<file path="src/rtl/dmem_arb.sv">
// dmem_arb: two-port arbiter/sequencer in front of the single-port synchronous dmem.
//
// Port 0 is the core LSU, port 1 the debug/DMA port. At most one access is granted per
// cycle (round-robin on ties), the registered dmem read data is routed back to the
// winner one cycle later, and a bounded lock keeps the bus for read-modify-write.
//
// Ports:
//   clk, reset_x                     clock (rising edge), synchronous active-low reset
//   pN_req/we/addr/wdata/lock        request from port N (N = 0, 1)
//   pN_gnt                           combinational grant, access taken this cycle
//   pN_rvalid/rdata/err              response one cycle after grant
//   dmem_addr/wdata/we, dmem_rdata   memory side
module dmem_arb #(
    parameter int unsigned MEM_DEPTH_LOG = 5,
    parameter int unsigned LOCK_MAX      = 15,
    parameter int unsigned ADDR_LEN      = 8,
    parameter int unsigned DATA_LEN      = 32
) (
    input  logic                clk,
    input  logic                reset_x,
    input  logic                p0_req,
    input  logic                p0_we,
    input  logic [ADDR_LEN-1:0] p0_addr,
    input  logic [DATA_LEN-1:0] p0_wdata,
    input  logic                p0_lock,
    output logic                p0_gnt,
    output logic                p0_rvalid,
    output logic [DATA_LEN-1:0] p0_rdata,
    output logic                p0_err,
    input  logic                p1_req,
    input  logic                p1_we,
    input  logic [ADDR_LEN-1:0] p1_addr,
    input  logic [DATA_LEN-1:0] p1_wdata,
    input  logic                p1_lock,
    output logic                p1_gnt,
    output logic                p1_rvalid,
    output logic [DATA_LEN-1:0] p1_rdata,
    output logic                p1_err,
    output logic [ADDR_LEN-1:0] dmem_addr,
    output logic [DATA_LEN-1:0] dmem_wdata,
    output logic                dmem_we,
    input  logic [DATA_LEN-1:0] dmem_rdata
);

    typedef enum logic [1:0] {StUnlocked, StLock0, StLock1} state_e;

    localparam logic [7:0] LockMax = 8'(LOCK_MAX);

    state_e     state_q, state_d;
    logic       last_q, last_d;
    logic [7:0] lcnt_q, lcnt_d;
    logic [1:0] perr_q, perr_d;     // forced-release error owed to each port
    logic       trk_valid_q, trk_port_q, trk_read_q, trk_err_q;
    logic       trk_valid_d, trk_port_d, trk_read_d, trk_err_d;

    logic any_gnt, grant_port, sel_we, in_range, force_rel;
    logic lock_port, own_req, own_lock;

    // Grant decode; nothing is granted while reset is held.
    always_comb begin : grant
        p0_gnt = 1'b0;
        p1_gnt = 1'b0;
        if (reset_x) begin
            unique case (state_q)
                StUnlocked: begin
                    if (p0_req && p1_req) begin
                        p0_gnt = last_q;
                        p1_gnt = ~last_q;
                    end else begin
                        p0_gnt = p0_req;
                        p1_gnt = p1_req;
                    end
                end
                StLock0: p0_gnt = p0_req;
                StLock1: p1_gnt = p1_req;
                default: ;
            endcase
        end
    end

    assign any_gnt    = p0_gnt | p1_gnt;
    assign grant_port = p1_gnt;

    // Port 0 drives the memory bus whenever port 1 is not granted.
    assign dmem_addr  = p1_gnt ? p1_addr  : p0_addr;
    assign dmem_wdata = p1_gnt ? p1_wdata : p0_wdata;
    assign sel_we     = p1_gnt ? p1_we    : p0_we;
    assign in_range   = (dmem_addr >> MEM_DEPTH_LOG) == '0;
    assign dmem_we    = any_gnt & sel_we & in_range;

    assign lock_port = (state_q == StLock1);
    assign own_req   = lock_port ? p1_req  : p0_req;
    assign own_lock  = lock_port ? p1_lock : p0_lock;

    always_comb begin : next_state
        state_d   = state_q;
        last_d    = last_q;
        lcnt_d    = lcnt_q;
        perr_d    = perr_q;
        force_rel = 1'b0;
        if (any_gnt) begin
            last_d = grant_port;
        end
        unique case (state_q)
            StUnlocked: begin
                if (p0_gnt && p0_lock) begin
                    state_d = StLock0;
                    lcnt_d  = '0;
                end else if (p1_gnt && p1_lock) begin
                    state_d = StLock1;
                    lcnt_d  = '0;
                end
            end
            StLock0, StLock1: begin
                lcnt_d = lcnt_q + 8'd1;
                // A voluntary release wins over a timeout in the same cycle.
                if (!own_lock && (any_gnt || !own_req)) begin
                    state_d = StUnlocked;
                end else if (lcnt_d == LockMax) begin
                    state_d   = StUnlocked;
                    last_d    = lock_port;
                    force_rel = 1'b1;
                end
            end
            default: state_d = StUnlocked;
        endcase
        if (any_gnt) begin
            perr_d[grant_port] = 1'b0;
        end
        // If the owner is granted in the timeout cycle, the error goes straight into tracking.
        if (force_rel && !any_gnt) begin
            perr_d[lock_port] = 1'b1;
        end
    end

    assign trk_valid_d = any_gnt;
    assign trk_port_d  = grant_port;
    assign trk_read_d  = ~sel_we;
    assign trk_err_d   = any_gnt & (~in_range | perr_q[grant_port] | force_rel);

    always_ff @(posedge clk) begin
        if (!reset_x) begin
            state_q     <= StUnlocked;
            last_q      <= 1'b1;
            lcnt_q      <= '0;
            perr_q      <= '0;
            trk_valid_q <= 1'b0;
            trk_port_q  <= 1'b0;
            trk_read_q  <= 1'b0;
            trk_err_q   <= 1'b0;
        end else begin
            state_q     <= state_d;
            last_q      <= last_d;
            lcnt_q      <= lcnt_d;
            perr_q      <= perr_d;
            trk_valid_q <= trk_valid_d;
            trk_port_q  <= trk_port_d;
            trk_read_q  <= trk_read_d;
            trk_err_q   <= trk_err_d;
        end
    end

    // Responses are suppressed while reset is held so a pending one is discarded.
    assign p0_rvalid = reset_x & trk_valid_q & ~trk_port_q;
    assign p1_rvalid = reset_x & trk_valid_q & trk_port_q;
    assign p0_err    = p0_rvalid & trk_err_q;
    assign p1_err    = p1_rvalid & trk_err_q;
    assign p0_rdata  = (p0_rvalid & trk_read_q & ~trk_err_q) ? dmem_rdata : '0;
    assign p1_rdata  = (p1_rvalid & trk_read_q & ~trk_err_q) ? dmem_rdata : '0;

endmodule

</file>
<file path="config.mk">
export PLATFORM = ihp-sg13g2
export DESIGN_NAME = dmem_arb
export DESIGN_NICKNAME = d
export VERILOG_FILES = /design/src/rtl/dmem_arb.sv
export SDC_FILE = /design/constraint.sdc
export NUM_CORES = 1
export LEC_CHECK = 0
export BUFFER_PORTS_ARGS = -buffer_cell sg13g2_buf_2
export CORE_ASPECT_RATIO = 0.8
export CORE_MARGIN = 20
export CORE_UTILIZATION = 39
export CTS_BUF_LIST = sg13g2_buf_4
export DETAILED_ROUTE_END_ITERATION = 7
export PLACE_DENSITY = 0.8
export SLEW_MARGIN = 10
export SYNTH_ARGS = -nofsm -noshare
export SYNTH_HDL_FRONTEND = slang
export SYNTH_SLANG_ARGS = --single-unit
</file>
<file path="constraint.sdc">
create_clock -name clk -period 1.1 [get_ports clk]
set_input_delay 0.11 -clock clk [delete_from_list [all_inputs] [get_ports clk]]
set_output_delay 0.11 -clock clk [all_outputs]
set_load 0.01 [all_outputs]
</file>
==> metrics.txt, run 1 <==
hold_buf cts 0; WS Path Type reg2out; Final Cycle Share 1.21; nets@finish 684; commonest non-fill, non-tap cell in the layout buf_2; Antenna Cells 0; grt ovf 0; Syn. warnings 1; Slew Viols, Final 0; final setup fails 100; Core Box Area 8310 um2; DRC viols 0; Routability Congestion 0.669; unrepaired setup endpoints after global routing yes; Arrival @ worst endpoint 1.23 ns; Area Growth Syn to Fin 99.0%; vias per std cell 5.86; Tot GR Track Use 0.122; Routed Antenna Nets 0; vias in the first global route 3019; Mapped Area 3450 um2; number of synthesized register bits 17; CP Cell Sequence nand3b_1, and3_2, buf_8, buf_8, mux2_1, buf_2; leakage power 172 nW; I/O pin cnt 231; leading cell types in the layout, fill and taps excluded 241 x buf_2, 70 x and2_1, 43 x mux2_1; first-pass GRT wire length 23.7 mm; H-tree depth 2; crit-path most repeated cell buf_8; Max Buffers Root-to-Sink 2; WP data required 0.99 ns; critical path peak fanout 5; # clock sinks 17; Cells after Synth 253; CP endpoint kind primary output; Root Driver buf_4; worst setup margin -0.236 ns; Clock Pin Slew Worst Setup and Hold Paths 0.05 ns; status finished, violations left; max-fanout violation count 0; Hold Path Depth 2; clk_skew 0.0138 ns; Bufs and invs on worst path 3; CTS tree built; pwr dens 301 nW/um2; largest net degree at the start of global routing 9; final WL 19.5 mm; total power 0.00207 W; Tapcell Cnt 0; maxcap violations 0; post-synthesis sequential area ratio 0.241; failing checks negative setup slack; CTS buffer count 5; proportion of layout cells with a drive suffix above 1 0.535; Fmax achieved 748 MHz; Distinct cells, synth 33; FP Rows 21; WL per Instance 34.5 um; Avg Inst Size Synth 13.6 um2; FF-to-FF path depth 9; CP Launch Type flop; Die Y 124 um; family with the most delay on the worst path simple AND/OR/NAND/NOR gates; final hold violations 0; die footprint 18000 um2; worst-margin pin slew 0.242 ns; Chip Width 145 um; # fillers 312; Crit path largest cell delay 0.22 ns; Slew HR 0.904; post-DP HPWL 13.4 mm; I/O Buffers 230; DR vias 3309; minimum clock period 1.34 ns; WP depth 6; initial antenna violation count 0; Starting Density 0.415; TritonRoute pass-1 iters 5; Worst VDD drop 0.00649 V; min-delay worst type in2reg; Crit-path slowest cell and3_2; clock latency on the worst-skew pair 0.20 ns; Min Hold Slack 0.116 ns; starting DRC count in detailed routing 389
-- synth_stat cells, drive strengths merged --
cell type / n / area [um2]
nand2: 7 / 50.8
nand4: 2 / 21.8
nor3: 7 / 85.3
mux2: 43 / 780
nand3b: 4 / 50.8
or4: 1 / 14.5
a22oi: 3 / 32.5
inv: 10 / 54.4
buf: 15 / 183
nand2b: 5 / 45.4
xor2: 1 / 14.5
o21ai: 15 / 136
tiehi: 1 / 7.26
a21oi: 12 / 114
nor4: 2 / 21.8
and2: 70 / 635
nand3: 6 / 54.4
a221oi: 2 / 29.0
xnor2: 1 / 14.5
nor2: 12 / 87.1
and4: 1 / 14.5
or3: 1 / 12.7
or2: 2 / 18.1
nor2b: 9 / 88.9
and3: 4 / 50.8
dfrbpq: 17 / 833
-- layout make-up --
class,count,area [um2],share of cell area
clock buffers,5,72.6,0.0106
clock inverters,3,16.3,0.00238
inverters,10,54.4,0.00793
multi-input cells,210,2440,0.356
flip-flops and latches,17,840,0.122
tie cells,17,123,0.0180
repair buffers,303,3320,0.483
-- stage by stage --
stage,util,worst slack [ns],area (um2),cells,TNS (ns)
after floorplan,-,0.104,3570,269,0
after global placement,0.721,0.00831,5990,536,0
after detailed placement,0.721,-0.0280,5990,536,-0.283
after CTS,0.779,-0.128,6470,557,-5.25
after global routing,0.827,-0.301,6870,565,-17.04
final,0.827,-0.236,6870,565,-10.78
-- logic make-up after synthesis --
kind of cell	Yosys count	share of synthesized area
AOI/OAI and AO/OA	32	0.0904
xor gates and xnor gates	2	0.00841
buffers and inverters	25	0.0689
DFF	17	0.241
muxes	43	0.226
other	1	0.00210
and+or+nand+nor	133	0.363
-- final timing paths --
check	from	endpoint	slack (ns)
setup / recovery	state_q[1]	dmem_wdata[29]	-0.24
hold / removal	p1_req	trk_port_q	0.12
setup reg to reg	state_q[1]	state_q[1]	-0.20
hold reg to reg	perr_q[0]	perr_q[0]	0.33
-- power breakdown --
group	switching (W)	internal (W)
registers	0.0000126	0.000864
clock network	0.000186	0.000176
logic	0.000358	0.000472
total	0.000556	0.00151
-- state kept, by name, summed over array words and instances, names as in the netlist --
| name | cells |
|---|---|
| trk_port_q | 1 |
| perr_q | 2 |
| trk_err_q | 1 |
| state_q | 2 |
| last_q | 1 |
| trk_valid_q | 1 |
| trk_read_q | 1 |
| lcnt_q | 8 |
-- layer usage --
| layer | vias to the layer above | GRT usage | routed length [um] |
|---|---|---|---|
| Metal1 | 1477 | - | - |
| Metal2 | 1564 | 0.297 | 9160 |
| Metal3 | 260 | 0.198 | 8510 |
| Metal4 | 8 | 0.00308 | 1800 |
| Metal5 | - | 0 | 48 |
-- what timing repair did --
| item | CTS | global route |
|---|---|---|
| setup buffers | 13 | 8 |
| pin swaps | 45 | 42 |
| gates resized for setup | 34 | 42 |
| endpoints found under the setup margin | 92 | 121 |
Power figures use the tool's default switching activity.
==> inputs of run 2 (changes only) <==
==> constraint.sdc (replaced) <==
create_clock -name clk -period 1.1 [get_ports clk]
set_input_delay 0.22 -clock clk [delete_from_list [all_inputs] [get_ports clk]]
set_output_delay 0.22 -clock clk [all_outputs]
set_load 0.02 [all_outputs]
==> metrics.txt, run 2 <==
Avg Inst Size Synth 13.6 um2 (unchanged); number of synthesized register bits 17 (unchanged); Post-CTS Setup Inserts 9 (-4); top cells by count, synth 70 x and2_1, 43 x mux2_1, 17 x dfrbpq_1, 15 x o21ai_1, 12 x nor2_1; Starting Density 0.415 (unchanged); Exit stage 4_1_cts; Root Driver buf_4; top-count cell post-synth and2_1; Mapped Area 3450 um2 (unchanged); Cells after Synth 253 (unchanged); most used flip-flop cell after synthesis dfrbpq_1; PostCTS Resize Cnt 134 (+290%); hold_buf cts 0 (unchanged); Routability Congestion 0.671 (+0.33%); H-tree depth 2 (unchanged); Distinct cells, synth 33 (unchanged); leading area contributor after synthesis dfrbpq_1; Die Y 124 um (unchanged); Log Error [ERROR DPL-0033] detailed placement checks failed during check placement.; I/O pin cnt 231 (unchanged); Chip Width 145 um (unchanged); Synth area leaders dfrbpq_1 24%, mux2_1 23%, and2_1 18%; status stopped before the end; Synth top area share 0.241 (unchanged); Max Buffers Root-to-Sink 2 (unchanged); I/O Buffers 230 (unchanged); Syn. warnings 1 (unchanged); FP Rows 21 (unchanged); post-DP HPWL 13.9 mm (+3.4%); placed cell areas 6180 um2 (+3.2%); # clock sinks 17 (unchanged); post-synthesis sequential area ratio 0.241 (unchanged); CTS buffer count 5 (unchanged)
==> run 2: cell families after synthesis <==
kind of cell           count (synthesis)  share of synthesized area
AND/OR/NAND/NOR                      133                      0.363
multiplexers                          43                      0.226
AO/OA/AOI/OAI                         32                     0.0904
buffers and inverters                 25                     0.0689
flip-flops                            17                      0.241
XOR/XNOR                               2                    0.00841
other                                  1                    0.00210
==> run 2: through the flow <==
step | setup slack, ns | setup TNS (ns) | utilization | cells
detailed placement | -0.201 | -14.61 | 0.744 | 541
global placement | -0.150 | -12.12 | 0.744 | 541
floorplan | -0.0392 | -1.18 | - | 269
==> inputs of run 3 (changes only) <==
CORE_ASPECT_RATIO = default   (was 0.8)
CORE_UTILIZATION = 38   (was 39)
CTS_BUF_LIST = default   (was sg13g2_buf_4)
PLACE_DENSITY = default   (was 0.8)
PLACE_DENSITY_LB_ADDON = 0.15   (was default)
==> metrics.txt, run 3 <==
Root Driver buf_4; Max Buffers Root-to-Sink 2 (unchanged); hold_buf cts 0 (unchanged); FP Rows 24 (+14%); Starting Density 0.400 (-0.0152); Syn. warnings 1 (unchanged); Chip Width 135 um (-6.8%); Mapped Area 3450 um2 (unchanged); GR repair worst EP dmem_we; largest net degree at the start of global routing 9; I/O Buffers 230 (unchanged); post-DP HPWL 13.1 mm (-5.7%); Placed Cells 546 (+0.92%); Synth area leaders dfrbpq_1 24%, mux2_1 23%, and2_1 18%; most used flip-flop cell after synthesis dfrbpq_1; number of synthesized register bits 17 (unchanged); status stopped before the end; Worst EP Category top-level output; H-tree depth 2 (unchanged); Routability Congestion 0.644 (-4.1%); Cells after Synth 253 (unchanged); top-count cell post-synth and2_1; Log Error [ERROR DPL-0033] detailed placement checks failed during check placement.; top cells by count, synth 70 x and2_1, 43 x mux2_1, 17 x dfrbpq_1, 15 x o21ai_1, 12 x nor2_1; Avg Inst Size Synth 13.6 um2 (unchanged); # clock sinks 17 (unchanged); CTS buffer count 5 (unchanged); Distinct cells, synth 33 (unchanged); Synth top area share 0.241 (unchanged); post-synthesis sequential area ratio 0.241 (unchanged); Die Y 135 um (+9.0%); I/O pin cnt 231 (unchanged); Exit stage 5_1_grt; leading area contributor after synthesis dfrbpq_1; initial antenna violation count 0
-- run 3: repair_timing --
action	CTS
pin swaps	71
gates resized for setup	137
setup endpoints to repair	111
setup buffers	8
-- run 3: cell families after synthesis --
logic type	synth area share
AO/OA/AOI/OAI	0.0904
XOR/XNOR	0.00841
buffers and inverters	0.0689
flip-flops	0.241
multiplexers	0.226
other	0.00210
AND/OR/NAND/NOR	0.363
-- run 3: stage by stage --
step | area (um2) | utilization | setup TNS (ns) | setup slack, ns
after floorplan | 3650 | - | -1.18 | -0.0392
after global placement | 6160 | 0.714 | -14.29 | -0.178
after detailed placement | 6160 | 0.714 | -15.32 | -0.216
after CTS | 8130 | 0.943 | -16.53 | -0.250
